`config.mk`:
```
export PLATFORM = ihp-sg13g2
export DESIGN_NAME = hls_run_sequencer
export DESIGN_NICKNAME = d
export VERILOG_FILES = /design/src/rtl/hls_run_pkg.sv /design/src/rtl/hls_cycle_counter.sv /design/src/rtl/hls_run_sequencer.sv
export SDC_FILE = /design/constraint.sdc
export NUM_CORES = 1
export LEC_CHECK = 0
export BUFFER_PORTS_ARGS = -buffer_cell sg13g2_buf_4
export CAP_MARGIN = 20
export CORE_MARGIN = 20
export CORE_UTILIZATION = 55
export CTS_BUF_LIST = sg13g2_buf_16
export CTS_CLUSTER_SIZE = 6
export DETAILED_ROUTE_END_ITERATION = 7
export GPL_ROUTABILITY_DRIVEN = 0
export HOLD_SLACK_MARGIN = 0.05
export PLACE_DENSITY = 0.77
export SYNTH_ARGS = -nofsm -noshare
export SYNTH_HDL_FRONTEND = slang
export SYNTH_SLANG_ARGS = --single-unit
```
`constraint.sdc`:
```
create_clock -name clock -period 4.44 [get_ports clock]
set_input_delay 0 -clock clock [delete_from_list [all_inputs] [get_ports clock]]
set_output_delay 0 -clock clock [all_outputs]
set_load 0.05 [all_outputs]
```
`src/rtl/hls_run_pkg.sv`:
```
// rtl/hls_run_pkg.sv - shared state and status encodings for the HLS run sequencer
package hls_run_pkg;

    typedef enum logic [2:0] {
        S_IDLE    = 3'd0,
        S_DUT_RST = 3'd1,
        S_START   = 3'd2,
        S_WAIT    = 3'd3,
        S_REPORT  = 3'd4
    } run_state_t;

    typedef enum logic [1:0] {
        ST_OK       = 2'd0,
        ST_TIMEOUT  = 2'd1,
        ST_SPURIOUS = 2'd2
    } status_t;

endpackage

```
`src/rtl/hls_cycle_counter.sv`:
```
// rtl/hls_cycle_counter.sv - per-run latency counter: load 1, increment, saturate at MAX_CYCLES
module hls_cycle_counter #(
    parameter int          CYCLE_W    = 32,
    parameter int unsigned MAX_CYCLES = 200000000
) (
    input  logic               clock,
    input  logic               reset,
    input  logic               load,
    input  logic               inc,
    output logic [CYCLE_W-1:0] cnt,
    output logic               at_limit
);

    localparam logic [CYCLE_W-1:0] LIMIT = CYCLE_W'(MAX_CYCLES);

    assign at_limit = (cnt == LIMIT);

    always_ff @(posedge clock) begin
        if (reset) begin
            cnt <= '0;
        end else if (load) begin
            cnt <= CYCLE_W'(1);
        end else if (inc && !at_limit) begin
            cnt <= cnt + 1'b1;
        end
    end

endmodule

```
`src/rtl/hls_run_sequencer.sv`:
```
// rtl/hls_run_sequencer.sv - back-to-back run harness for a start/done HLS core; HLS_RUN_STATS_EN adds latency stats and held-done detection
module hls_run_sequencer
    import hls_run_pkg::*;
#(
    parameter int          CYCLE_W        = 32,
    parameter int          RUN_W          = 8,
    parameter int unsigned MAX_CYCLES     = 200000000,
    parameter int          DUT_RST_CYCLES = 2
) (
    input  logic               clock,
    input  logic               reset,
    input  logic               go,
    input  logic [RUN_W-1:0]   num_runs,
    output logic               dut_reset_n,
    output logic               dut_start_port,
    input  logic               dut_done_port,
    output logic               res_valid,
    input  logic               res_ready,
    output logic [RUN_W-1:0]   res_run_idx,
    output logic [1:0]         res_status,
    output logic [CYCLE_W-1:0] res_cycles,
    output logic               busy,
    output logic               batch_done,
    output logic               batch_fail
`ifdef HLS_RUN_STATS_EN
    ,
    output logic [CYCLE_W-1:0]       stat_min,
    output logic [CYCLE_W-1:0]       stat_max,
    output logic [CYCLE_W+RUN_W-1:0] stat_sum
`endif
);

    typedef struct packed {
        logic [RUN_W-1:0]   run_idx;
        status_t            status;
        logic [CYCLE_W-1:0] cycles;
    } res_rec_t;

    localparam logic [3:0]         RST_LAST = 4'(DUT_RST_CYCLES - 1);
    localparam logic [CYCLE_W-1:0] LIMIT    = CYCLE_W'(MAX_CYCLES);

    run_state_t         state, state_next;
    res_rec_t           rec;
    logic [3:0]         rst_cnt;
    logic [RUN_W-1:0]   runs_q;
    logic [RUN_W-1:0]   run_idx;
    logic [CYCLE_W-1:0] cnt;
    logic               at_limit;
    logic               cnt_load;
    logic               cnt_inc;
    logic               accept;
    logic               last_run;
    logic               chk_pending;

    hls_cycle_counter #(
        .CYCLE_W    (CYCLE_W),
        .MAX_CYCLES (MAX_CYCLES)
    ) u_cycle_counter (
        .clock    (clock),
        .reset    (reset),
        .load     (cnt_load),
        .inc      (cnt_inc),
        .cnt      (cnt),
        .at_limit (at_limit)
    );

    assign res_run_idx = rec.run_idx;
    assign res_status  = rec.status;
    assign res_cycles  = rec.cycles;
    assign last_run    = (run_idx == runs_q - RUN_W'(1));

    always_ff @(posedge clock) begin
        if (reset) begin
            state <= S_IDLE;
        end else begin
            state <= state_next;
        end
    end

    always_comb begin
        state_next     = state;
        cnt_load       = 1'b0;
        cnt_inc        = 1'b0;
        busy           = (state != S_IDLE);
        dut_reset_n    = (state == S_START) || (state == S_WAIT);
        dut_start_port = (state == S_START);
        // The first REPORT cycle after a done is spent watching for a held done.
        res_valid      = (state == S_REPORT) && !chk_pending;
        accept         = res_valid && res_ready;
        case (state)
            S_IDLE:    if (go && num_runs != '0) state_next = S_DUT_RST;
            S_DUT_RST: if (rst_cnt == RST_LAST) state_next = S_START;
            S_START: begin
                cnt_load   = 1'b1;
                state_next = dut_done_port ? S_REPORT : S_WAIT;
            end
            S_WAIT: begin
                cnt_inc = 1'b1;
                if (dut_done_port || at_limit) state_next = S_REPORT;
            end
            S_REPORT: begin
                if (accept) begin
                    if (rec.status == ST_TIMEOUT || last_run) state_next = S_IDLE;
                    else state_next = S_DUT_RST;
                end
            end
            default:   state_next = S_IDLE;
        endcase
    end

    always_ff @(posedge clock) begin
        if (reset) begin
            rst_cnt     <= '0;
            runs_q      <= '0;
            run_idx     <= '0;
            rec         <= '0;
            batch_done  <= 1'b0;
            batch_fail  <= 1'b0;
            chk_pending <= 1'b0;
`ifdef HLS_RUN_STATS_EN
            stat_min    <= '0;
            stat_max    <= '0;
            stat_sum    <= '0;
`endif
        end else begin
            batch_done  <= 1'b0;
            chk_pending <= 1'b0;
            case (state)
                S_IDLE: begin
                    if (go) begin
                        runs_q     <= num_runs;
                        run_idx    <= '0;
                        rst_cnt    <= '0;
                        batch_fail <= 1'b0;
                        batch_done <= (num_runs == '0);
`ifdef HLS_RUN_STATS_EN
                        stat_min   <= '1;
                        stat_max   <= '0;
                        stat_sum   <= '0;
`endif
                    end
                end
                S_DUT_RST: rst_cnt <= rst_cnt + 1'b1;
                S_START: begin
                    if (dut_done_port) begin
                        rec.run_idx <= run_idx;
                        rec.status  <= ST_OK;
                        rec.cycles  <= CYCLE_W'(1);
                    end
                end
                S_WAIT: begin
                    // Done wins over a coincident timeout.
                    if (dut_done_port) begin
                        rec.run_idx <= run_idx;
                        rec.status  <= ST_OK;
                        rec.cycles  <= cnt + 1'b1;
`ifdef HLS_RUN_STATS_EN
                        chk_pending <= 1'b1;
`endif
                    end else if (at_limit) begin
                        rec.run_idx <= run_idx;
                        rec.status  <= ST_TIMEOUT;
                        rec.cycles  <= LIMIT;
                    end
                end
                S_REPORT: begin
`ifdef HLS_RUN_STATS_EN
                    if (chk_pending && dut_done_port) rec.status <= ST_SPURIOUS;
`endif
                    if (accept) begin
                        if (rec.status != ST_OK) batch_fail <= 1'b1;
                        if (state_next == S_IDLE) begin
                            batch_done <= 1'b1;
                        end else begin
                            run_idx <= run_idx + 1'b1;
                            rst_cnt <= '0;
                        end
`ifdef HLS_RUN_STATS_EN
                        if (rec.status == ST_OK) begin
                            if (rec.cycles < stat_min) stat_min <= rec.cycles;
                            if (rec.cycles > stat_max) stat_max <= rec.cycles;
                            stat_sum <= stat_sum + {{RUN_W{1'b0}}, rec.cycles};
                        end
`endif
                    end
                end
                default: ;
            endcase
        end
    end

endmodule
```
* Word level (Yosys, flattened, before mapping)
Index checks and enable logic that the tools add are counted.
** Storage, ports and cells
- Flip-flop bits (word level) :: 99
- Output and inout bits :: 48
- Bits of input ports :: 13
** Operators by class
- Multiplexer cells :: 31
- $add $sub $neg :: 4
- Reduce and logical (&&, ||, !) cells :: 23
- Equal/unequal tests :: 14
** Operators with widths (number)
- 42-bit two-way mux :: 3
- 42-bit one-hot mux with 2 select lines :: 1
- 32-bit by 1-bit adder with 32-bit output (second input constant) :: 1
- 32-bit by 28-bit equality test with 1-bit output (second input constant) :: 1
- 8-bit two-way mux :: 3
- 8-bit one-hot mux with 2 select lines :: 1
- 3-bit two-way mux :: 5
- 3-bit one-hot mux with 5 select lines :: 1
- 4-bit two-way mux :: 3
- 4-bit one-hot mux with 3 select lines :: 1
- 4-bit AND reduction :: 3
- 1-bit two-way mux :: 11
- 8-bit by 1-bit adder with 8-bit output (second input constant) :: 1
- 8-bit equality test :: 1
- 8-bit logical NOT :: 1
- 2-bit nonzero test :: 4
- 8-bit nonzero test :: 1
- 8-bit by 1-bit subtractor with 8-bit output (second input constant) :: 1
- 3-bit by 2-bit equality test with 1-bit output (second input constant) :: 2
- 3-bit logical NOT :: 2
- 2-bit != test (second input constant) :: 3
- 3-bit nonzero test :: 2
- 4-bit by 1-bit adder with 4-bit output (second input constant) :: 1
- 4-bit by 1-bit equality test with 1-bit output (second input constant) :: 1
- 12 further kinds :: 18

* Logic depth before layout (Yosys ltp)
Gate-level depths: netlist (run 1).
- Depth after elaboration :: 10
- Gate-level depth with buffers :: 11
- Mapped depth without buffers :: 7

* Modules after synthesis
From an unflattened synthesis (run 1), not the netlist that was laid out.
** Unflattened totals
- Cells, all modules :: 618
- Area total of the unflattened synthesis :: 9851.8 um2
** By module, submodules not included
- hls_run_sequencer :: area each 6819.9 um2, seq. area each 3233.3 um2, instances 1, cells an instance 438
- hls_cycle_counter :: area each 3031.9 um2, seq. area each 1567.6 um2, instances 1, cells an instance 180

* Least setup slack after synthesis (run 1)
OpenSTA, ideal clock, no wires.
- Path type :: reg2reg
- Start point :: register u_cycle_counter.cnt[1]
- End point :: register u_cycle_counter.cnt[31]
- Stages on the path, launching flop included :: 12
- Arrival time :: 1.451 ns
- Clock period less this slack :: 1.576 ns
- Path buffers :: 4
- Library setup time :: 0.125 ns
- Slack :: 2.864 ns
- Cells stage by stage :: dfrbpq_1 > buf_8 > and4_1 > buf_8 > nand4_1 > buf_4 > or4_1 > buf_4 > nor4_2 > nand3_1 > or2_1 > a21oi_2
** Between the ends
- Longest elaborated chain between the ends :: 3
- Elaborated cells between the ends (all ways) :: 4
- Classes of those cells :: 1 x add/sub; 1 x eq/ne; 2 x reduce/logical
** RTL lines
- start: declaration :: RTL line hls_cycle_counter.sv:10 : output logic [CYCLE_W-1:0] cnt,
- start signal: assignment :: RTL line hls_cycle_counter.sv:24 : cnt <= cnt + 1'b1;
- parallel branches: the longest is 3 deep, another holds 32-bit by 1-bit adder with 32-bit output
Parallel ways; which one is timed is not known.
A chain may end at the register's enable or synchronous reset.

* Worst setup path in the final report (run 1)
- Start point :: register u_cycle_counter.cnt[0]
- End point :: register u_cycle_counter.cnt[31]
The elaborated chain is that of the path after synthesis.

==> flow_summary_export.csv, run 1 <==
group,metric,value,unit
route,metal2_length,9510,um
clocking,htreeDepth,4,
route,dr_wl_metal3,7610,um
global_routing,gr-total-overflow,0,
timing,period_share,44.5,%
flow_run,maxCapViolCount,0,
die,die_h,174,um
worst_setup_path,cp_data_arrival_time,2.06,ns
clocking,cts_root_buf,"buf_16",
cells_and_area,final_cell_mix,"98 x dfrbpq_1, 98 x tiehi, 77 x nor2_1, 71 x nand2_1, 59 x buf_4",
worst_setup_path,worst-r2r-cell-count,7,
route,first_iter_violations,203,
global_routing,first_global_vias,4424,
power,p_sw_share,15.6,%
clocking,cts.sinks,98,
die,fp.dieW,174,um
die,taps,0,
timing,rsz0062_at_grt,"no",
route,ant_nets,0,
cells_and_area,diodes,0,
die,io-pin-count,61,
power,sequentialPowerShare,56.8,%
cells_and_area,fin_util,70.1,%
timing,drv_fanout,1,
timing,finClkSkew,0.00428,ns
cells_and_area,syn_to_final_growth,21.4,%
outcome,status,"complete, but fails checks",
timing,fin_setup_tns,0,ns
timing,worst_pin_slew,0.478,ns
worst_setup_path,path_class,"register to register",
timing,relSlewSlack,80.9,%
route,drt_wl_total,17400,um
route,wl_metal4,268,um
yosys,ys_ff_latch,98,
die,fp.dieArea,30400,um2
die,initial_core_util,57.8,%
worst_hold_path,min_path_cells,4,
global_routing,grt_first_pass_wirelength,28100,um
worst_setup_path,crit_fanout,8,
worst_setup_path,regToRegEndpoint,"u_cycle_counter.cnt[31]",
yosys,syn_inst,601,
clocking,cts.path.max_buffers,2,
die,core_region_area,17200,um2
global_routing,grt_max_degree,17,
placed_design,dp_hpwl,13500,um
yosys,yosysWarnings,1,
cells_and_area,nNetsFinal,772,
yosys,ys_types,38,
power,leakage,397,nW
die,rows,34,
worst_setup_path,crit_required,4.53,ns
worst_hold_path,hold_path_end,"state[0]",
power,combPwrFrac,4.3,%
clocking,clk_latency,0.21,ns
worst_hold_path,holdCritStartpoint,"go",
yosys,synth_area,9940,um2
power,clkPwrFrac,38.9,%
timing,drv_slew,0,
cells_and_area,fillCellCount,792,
power,switching_power,0.333,mW
timing,setup_viol,0,
power,pwr_density_cell,177,nW/um2
timing,hold_ws,0.165,ns
cells_and_area,drive_above_1_share,11.4,%
clocking,cts_made_buffers,17,
route,dr.pass1.iters,4,
worst_setup_path,end_kind,"register",
global_routing,grt_usage,7.87,%
yosys,ys.flop_type,"dfrbpq_1",
worst_setup_path,start_kind,"register",
timing,min_period,1.98,ns
route,vias,4284,
route,viasPerCell,5.56,
clocking,cts_resized,0,
clocking,cts.clk_slew.worst_paths,0.03,ns
clocking,cts_tree,"built",
outcome,violations,"fanout limit",
worst_setup_path,r2r_slack,2.46,ns
power,vdd_ir_drop_max,3020,uV
power,p_int,1.80,mW
route,route.detailed.drc,0,
worst_hold_path,hold_class,"input pin to register",
timing,max_freq,506,MHz
yosys,syn_avg_cell_area,16.5,um2
clocking,cts_setup_buffers,0,
yosys,seq_area_frac_synth,48.3,%
worst_setup_path,regToRegStartpoint,"u_cycle_counter.cnt[0]",
timing,hold_viol_final,0,
global_routing,antenna_found_initial,0,
route,wl_per_cell,22.6,um
placed_design,portBuffers,59,
worst max-delay path by stage:
| stage | from | endpoint | depth (start not counted) |
|---|---|---|---|
| 5_1_grt | u_cycle_counter.cnt[14] | res_cycles[10] | 9 |
| 2_1_floorplan | u_cycle_counter.cnt[1] | u_cycle_counter.cnt[31] | 11 |
| 3_5_place_dp | u_cycle_counter.cnt[0] | u_cycle_counter.cnt[31] | 7 |
| 3_3_place_gp | u_cycle_counter.cnt[0] | u_cycle_counter.cnt[31] | 7 |
| 6_report | u_cycle_counter.cnt[0] | u_cycle_counter.cnt[31] | 7 |
| 4_1_cts | u_cycle_counter.cnt[14] | res_cycles[10] | 9 |
registers in the layout, indices dropped and copies added (netlist names):
signal / cells
batch_done: 1
res_status: 1
runs_q: 8
state: 3
rst_cnt: 4
u_cycle_counter.cnt: 32
res_cycles: 32
run_idx: 8
res_run_idx: 8
batch_fail: 1
routing by layer:
| layer | GRT usage [%] | part of all wire, % | up-vias |
|---|---|---|---|
| Metal3 | 12.3 | 44 | 62 |
| Metal4 | 0 | 1.5 | 0 |
| Metal5 | 0 | 0 | - |
| Metal2 | 20.1 | 55 | 1915 |
| Metal1 | - | - | 2307 |
cell usage after synthesis, drive strengths merged, types with 11 or more instances:
cell	count	area share, %
dfrbpq	98	48
nor2	78	5.7
nand2	72	5.3
buf	56	6.7
a21oi	46	4.3
xnor2	39	5.7
xor2	31	4.5
nand3	22	2.0
a22oi	15	1.6
and2	15	1.4
a21o	14	1.8
inv	13	0.71
o21ai	12	1.1
nand2b	11	1.0
nand4	11	1.2
critical path: stages, from the launching register on:
cell	delay (ns)
dfrbpq_1	0.26
and4_1	0.26
nand4_1	0.42
or4_1	0.37
nor4_2	0.20
nand3_1	0.14
or2_1	0.13
a21oi_2	0.06
power groups by stage:
stage / combinational, mW / clock (mW) / sequential [mW]
2_1_floorplan: 0.0642 / 0 / 1.22
3_3_place_gp: 0.0792 / 0 / 1.22
3_5_place_dp: 0.0817 / 0 / 1.22
4_1_cts: 0.0886 / 0.845 / 1.21
5_1_grt: 0.101 / 0.875 / 1.21
6_report: 0.0913 / 0.832 / 1.21
through the flow:
step                      setup WS (ns)  power [mW]  area, um2  instances
after floorplan                    2.86        1.29      10600        698
after global placement             2.59        1.30      11000        729
after detailed placement           2.49        1.30      11000        729
after CTS                          2.48        2.15      12100        771
after global routing               2.35        2.19      12100        771
final                              2.46        2.14      12100        771
area by class of cell:
class | instances | area [um2] | area share, %
clock buffer | 17 | 771 | 6.39
inverter | 13 | 70.8 | 0.586
tie | 99 | 719 | 5.95
multi-input combinational | 432 | 4390 | 36.4
clock inverter | 14 | 76.2 | 0.631
sequential | 98 | 4800 | 39.8
timing repair buffer | 98 | 1240 | 10.3
cell families after synthesis:
kind of cell / count (synthesis) / share of synthesized area [%]
xor+xnor: 70 / 10.2
compound gates: 92 / 9.58
simple gates: 264 / 23.3
flops: 98 / 48.3
buf+inv: 69 / 7.39
mux: 6 / 1.09
other cells: 2 / 0.146
timing repair:
item | in CTS | in global routing
endpoints found under the setup margin | 0 | 0
endpoints found under the hold margin | 15 | 0
hold buffers | 11 | 0
(Power assumes the default switching activity.)
==> run 2, diff against run 1 <==
--- a/config.mk
+++ b/config.mk
@@ -5,6 +5,7 @@
 export SDC_FILE = /design/constraint.sdc
 export NUM_CORES = 1
 export LEC_CHECK = 0
+export ABC_AREA = 1
 export BUFFER_PORTS_ARGS = -buffer_cell sg13g2_buf_4
 export CAP_MARGIN = 20
 export CORE_MARGIN = 20
@@ -14,7 +15,7 @@
 export DETAILED_ROUTE_END_ITERATION = 7
 export GPL_ROUTABILITY_DRIVEN = 0
 export HOLD_SLACK_MARGIN = 0.05
-export PLACE_DENSITY = 0.77
+export PLACE_DENSITY = 0.78
 export SYNTH_ARGS = -nofsm -noshare
 export SYNTH_HDL_FRONTEND = slang
 export SYNTH_SLANG_ARGS = --single-unit
==> constraint.sdc (replaced) <==
create_clock -name clock -period 2.1 [get_ports clock]
set_input_delay 0 -clock clock [delete_from_list [all_inputs] [get_ports clock]]
set_output_delay 0 -clock clock [all_outputs]
set_load 0.05 [all_outputs]
==> run 2 against run 1 <==
Compared with the run above: clock-buffer cell count did not move; the flow still finishes with violations (fanout limit); clock skew rose by 0.0029 ns; sequential share of layout area fell by 0.23 points; register-to-register slack got worse by 2.4 ns; area after synthesis fell by 6.6%; critical path depth rose by 7; worst hold slack got worse by 0.069 ns.
==> flow_summary_export.csv, run 2 <==
group,metric,value,unit
outcome,status,"complete, but fails checks",
outcome,violations,"fanout limit",
route,ant_nets,0,
yosys,synthMuxAreaShare,0,%
worst_setup_path,crit_required,2.19,ns
cells_and_area,layout_commonest_cell,"nand2_1",
yosys,netlist.area_leader.share,51.7,%
placed_design,dp_slack,-0.0208,ns
die,rows,33,
die,core_region_area,16200,um2
clocking,htreeDepth,4,
global_routing,antenna_found_initial,0,
timing,drv_slew,0,
timing,finClkSkew,0.00716,ns
yosys,synth_area_leaders,"dfrbpq_1 52%, a21oi_1 10%, nand2_1 9.1%",
yosys,yosysWarnings,1,
power,vdd_ir_drop_max,5600,uV
worst_setup_path,crit_fanout,5,
yosys,syn_inst,627,
route,metal2_length,9870,um
route,vias,4742,
worst_setup_path,path_class,"register to register",
yosys,synth_comb_area_leader,"simple AND/OR/NAND/NOR gates",
global_routing,first_global_vias,4704,
global_routing,gr-total-overflow,0,
worst_setup_path,start_kind,"register",
timing,period_share,96.6,%
route,first_iter_violations,217,
global_routing,grt_max_degree,17,
cells_and_area,diodes,0,
clocking,cts_made_buffers,17,
placed_design,dp_hpwl,14200,um
cells_and_area,fin_cells,854,
timing,drv_fanout,1,
clocking,cts.sinks,98,
yosys,syn_avg_cell_area,14.8,um2
timing,max_freq,493,MHz
yosys,synth_area,9280,um2
yosys,seq_area_frac_synth,51.7,%
die,io-pin-count,61,
clocking,cts_tree,"built",
die,taps,0,
timing,hold_viol_final,0,
power,leakage,333,nW
yosys,yosys.area_share.simple,20.7,%
route,route.detailed.drc,0,
yosys,yosys.area.top_type,"dfrbpq_1",
route,dr_wl_metal3,8100,um
timing,hold_ws,0.0959,ns
yosys,synth_xor_area_share,3.91,%
placed_design,place_inst,795,
die,initial_core_util,57.4,%
global_routing,grt_first_pass_wirelength,29200,um
timing,min_period,2.03,ns
worst_setup_path,end_kind,"register",
timing,relSlewSlack,87.9,%
route,viasPerCell,5.55,
timing,worst_pin_slew,0.303,ns
yosys,ys.flop_type,"dfrbpq_1",
cells_and_area,final_cell_mix,"116 x nand2_1, 102 x a21oi_1, 98 x tiehi, 96 x dfrbpq_1, 84 x inv_1",
yosys,ys_ff_latch,98,
route,wl_per_cell,21.7,um
cells_and_area,drive_above_1_share,12.6,%
worst_setup_path,cp_data_arrival_time,2.12,ns
yosys,synth-compound-area-share,16.6,%
worst_hold_path,hold_class,"input pin to register",
clocking,cts_root_buf,"buf_16",
die,fp.dieArea,28900,um2
placed_design,portBuffers,59,
timing,worst_slack,0.0714,ns
yosys,ys_types,28,
cells_and_area,syn_to_final_growth,30.9,%
route,drt_wl_total,18600,um
clocking,cts.clk_slew.worst_paths,0.02,ns
die,fp.dieW,170,um
yosys,yosys-top-cells-count,"117 x nand2_1, 103 x a21oi_1, 98 x dfrbpq_1, 72 x inv_1, 65 x o21ai_1",
flow_run,maxCapViolCount,0,
clocking,clk_latency,0.21,ns
global_routing,grt_usage,8.73,%
route,wl_metal4,582,um
route,dr.pass1.iters,4,
cells_and_area,nNetsFinal,855,
power,pwr_density_cell,386,nW/um2
die,die_h,170,um
clocking,cts.path.max_buffers,2,
timing,setup_viol,0,
yosys,synth.most_common_cell,"nand2_1",
-- run 2: changes by cell type after synthesis, sizes merged, moves of 9 or more --
cell and change:
inv +60, a21oi +58, o21ai +53, nor2 -52, nand2 +50, xor2 -29
buf -24, xnor2 -16, a22oi -15, a21o -14, and2 -12, and4 -9
-- run 2: what timing repair did --
item | in CTS | in global routing
endpoints found under the setup margin | 7 | 30
hold buffers | 11 | 0
endpoints found under the hold margin | 10 | 0
resized for setup | 1 | 12
setup buffers | 0 | 18
pin swaps | 0 | 11
-- run 2: worst paths after layout --
| kind | depth (start not counted) | to | from | slack, ns |
|---|---|---|---|---|
| worst min register to register | 2 | res_run_idx[4] | res_run_idx[4] | 0.29 |
| worst max-delay path | 14 | res_cycles[29] | u_cycle_counter.cnt[1] | 0.07 |
| worst max register to register | 14 | res_cycles[29] | u_cycle_counter.cnt[1] | 0.07 |
| worst min-delay path | 4 | res_run_idx[1] | reset | 0.1 |
-- run 2: cell type report --
class,count,area [um2]
Clock buffer,17,771
Clock inverter,14,76.2
Fill cell,693,4020
Inverter,73,403
Multi-Input combinational cell,422,3870
Sequential cell,98,4800
Tie cell,99,719
Timing Repair Buffer,131,1510
-- run 2: power breakdown --
| group | switching (mW) | internal, mW |
|---|---|---|
| clock | 0.573 | 1.19 |
| sequential | 0.0241 | 2.59 |
| combinational | 0.200 | 0.115 |
| total | 0.798 | 3.89 |
-- run 2: cell families (layout without fill, tap and decap cells) --
group,Yosys count,after routing
AOI/OAI and AO/OA,169,169
xor gates and xnor gates,25,25
and+or+nand+nor,228,228
buffers and inverters,105,235
other,2,99
DFF,98,98
-- run 2: routing by layer --
layer	up-vias	part of all wire, %	global-route usage [%]
Metal3	121	44	13.4
Metal2	2138	53	22.5
Metal5	-	0	0
Metal1	2483	-	-
Metal4	0	3.1	0.128
-- run 2: critical path: stages, from the launching register on --
cell and delay, ns:
dfrbpq_1 0.20, nand2_2 0.10, nor3_2 0.10, nand4_1 0.16, nor3_2 0.12, nand4_1 0.15
buf_1 0.11, nor3_2 0.11, nand4_1 0.25, nor3_2 0.21, nand3_1 0.19, nand2_2 0.06
nand2_2 0.07, nand2_2 0.04, a21oi_2 0.05
-- run 2: per-stage QoR --
| stage | setup TNS [ns] | instance area [um2] | power (mW) | util, % |
|---|---|---|---|---|
| after floorplan | 0 | 9990 | 2.82 | - |
| after global placement | 0 | 10900 | 2.89 | 67.6 |
| after detailed placement | -0.0909 | 10900 | 2.90 | 67.6 |
| after CTS | 0 | 12000 | 4.68 | 74.0 |
| after global routing | -0.985 | 12100 | 4.80 | 75.1 |
| final | 0 | 12100 | 4.69 | 75.1 |
==> run 3, diff against run 2 <==
--- a/config.mk
+++ b/config.mk
@@ -16,6 +16,7 @@
 export GPL_ROUTABILITY_DRIVEN = 0
 export HOLD_SLACK_MARGIN = 0.05
 export PLACE_DENSITY = 0.78
+export RECOVER_POWER = 25
 export SYNTH_ARGS = -nofsm -noshare
 export SYNTH_HDL_FRONTEND = slang
 export SYNTH_SLANG_ARGS = --single-unit
==> run 3 against run 2 <==
Compared with the run above: the flow still finishes with violations (fanout limit); worst setup slack better by 0.0023 ns; sequential power about the same; global-route usage did not move; highest routed layer unchanged; worst hold slack better by 0.0014 ns; critical path depth unchanged; via count shrank 0.13%; first-iteration DRC count shrank 10%; non-clock buffer count is the same; register-to-register slack is essentially flat; largest cell class unchanged; clock-buffer cell count unchanged.
==> flow_summary_export.csv, run 3 (same netlist as run 2, synthesis figures left out) <==
group,metric,value,unit
clocking,htreeDepth,4,
cells_and_area,syn_to_final_growth,28.0,%
die,fp.dieW,170,um
worst_setup_path,crit_required,2.19,ns
route,drt_wl_total,18600,um
worst_setup_path,cp_data_arrival_time,2.12,ns
die,rows,33,
die,initial_core_util,57.4,%
die,io-pin-count,61,
global_routing,gr-total-overflow,0,
timing,finClkSkew,0.00804,ns
die,die_h,170,um
cells_and_area,fillCellCount,721,
worst_setup_path,crit_fanout,5,
worst_setup_path,r2r_slack,0.07,ns
worst_setup_path,path_class,"register to register",
flow_run,maxCapViolCount,0,
outcome,status,"complete, but fails checks",
cells_and_area,diodes,0,
route,dr_wl_metal3,8130,um
timing,max_freq,494,MHz
power,p_sw_share,17.1,%
route,ant_nets,0,
worst_setup_path,start_kind,"register",
timing,drv_fanout,1,
die,fp.dieArea,28900,um2
placed_design,dp_slack,-0.0208,ns
clocking,cts_made_buffers,17,
clocking,cts.clk_slew.worst_paths,0.02,ns
cells_and_area,seq_area,4800,um2
route,first_iter_violations,195,
placed_design,placed_area,10900,um2
route,wl_metal4,518,um
route,viasPerCell,5.55,
cells_and_area,final_cell_mix,"116 x nand2_1, 102 x a21oi_1, 98 x tiehi, 96 x dfrbpq_1, 91 x buf_1",
worst_setup_path,path_cells,"nand2_2, nor3_2, nand4_1, nor3_2, nand4_1, buf_1, nor3_2, nand4_1, nor3_2, nand3_1, nand2_2, nand2_2, nand2_2, a21oi_2",
timing,period_share,96.5,%
route,dr.pass1.iters,4,
timing,fin_setup_tns,0,ns
global_routing,antenna_found_initial,0,
timing,worst_slack,0.0737,ns
route,metal2_length,9960,um
cells_and_area,fin_area,11900,um2
cells_and_area,fin_util,73.5,%
cells_and_area,fin_cells,854,
worst_setup_path,cpLargestDelayFamily,"simple AND/OR/NAND/NOR gates",
die,taps,0,
global_routing,first_global_vias,4704,
power,vdd_ir_drop_max,6120,uV
placed_design,portBuffers,59,
worst_setup_path,end_kind,"register",
power,pwr_density_cell,394,nW/um2
route,vias,4736,
route,wl_per_cell,21.8,um
die,core_region_area,16200,um2
clocking,clk_latency,0.22,ns
global_routing,grt_usage,8.73,%
timing,setup_viol,0,
clocking,cts_root_buf,"buf_16",
power,clkPwrFrac,37.6,%
clocking,cts_tree,"built",
clocking,cts.sinks,98,
worst_setup_path,slowest_stage,"nand4_1",
worst_hold_path,hold_class,"input pin to register",
power,combPwrFrac,6.6,%
placed_design,place_inst,795,
power,leakage,339,nW
cells_and_area,layout_commonest_cell,"nand2_1",
route,routed.top_layer,"Metal4",
timing,relSlewSlack,87.9,%
power,switching_power,0.799,mW
global_routing,grt_max_degree,17,
outcome,violations,"fanout limit",
worst_setup_path,cpPeakStageDelay,0.25,ns
global_routing,grt_first_pass_wirelength,29200,um
power,total_power,4.69,mW
timing,hold_viol_final,0,
timing,worst_pin_slew,0.304,ns
cells_and_area,drive_above_1_share,8.43,%
timing,hold_ws,0.0973,ns
power,sequentialPowerShare,55.8,%
clocking,cts.path.max_buffers,2,
cells_and_area,multi_input_area,3870,um2
route,route.detailed.drc,0,
timing,drv_slew,0,
worst_setup_path,crit_buf_inv,1,
placed_design,dp_hpwl,14200,um
cells_and_area,nNetsFinal,855,
timing,min_period,2.03,ns
power,p_int,3.89,mW
==> run 3: cell count changes in the layout (fill, tap and decap cells not counted) <==
cell	before	now
buf_4	61	25
buf_1	55	91
==> run 3: worst min-delay path, cell delays in order <==
cell and delay, ns:
buf_4 0.07, inv_1 0.10, o21ai_1 0.06, a21oi_1 0.03
==> run 3: final timing paths <==
check / startpoint / endpoint / depth (start not counted)
setup / recovery: u_cycle_counter.cnt[0] / res_cycles[29] / 14
hold / removal: reset / res_run_idx[1] / 4
setup reg to reg: u_cycle_counter.cnt[0] / res_cycles[29] / 14
hold reg to reg: res_run_idx[4] / res_run_idx[4] / 2
==> run 3: layout make-up <==
| cell class | count | area share (%) |
|---|---|---|
| clock inverters | 14 | 0.641 |
| inverters | 73 | 3.39 |
| multi-input cells | 422 | 32.5 |
| clock buffers | 17 | 6.49 |
| tie cells | 99 | 6.04 |
| flip-flops and latches | 98 | 40.4 |
| repair buffers | 131 | 10.5 |
==> run 3: timing repair <==
action / CTS / global route
resized for setup: 1 / 12
pin swaps: 0 / 11
hold endpoints to repair: 10 / 0
endpoints found under the setup margin: 7 / 30
hold buffers: 11 / 0
setup buffers: 0 / 18
==> run 3: metal layers <==
layer | GRT usage (%) | up-vias
Metal2 | 22.5 | 2144
Metal1 | - | 2483
Metal5 | 0 | -
Metal3 | 13.4 | 109
Metal4 | 0.128 | 0
==> run 3: power groups by stage <==
stage | registers [mW] | logic, mW | clock network, mW
after floorplan | 2.64 | 0.171 | 0
after global placement | 2.63 | 0.264 | 0
after detailed placement | 2.63 | 0.270 | 0
after CTS | 2.61 | 0.286 | 1.78
after global routing | 2.62 | 0.342 | 1.84
final | 2.61 | 0.309 | 1.76
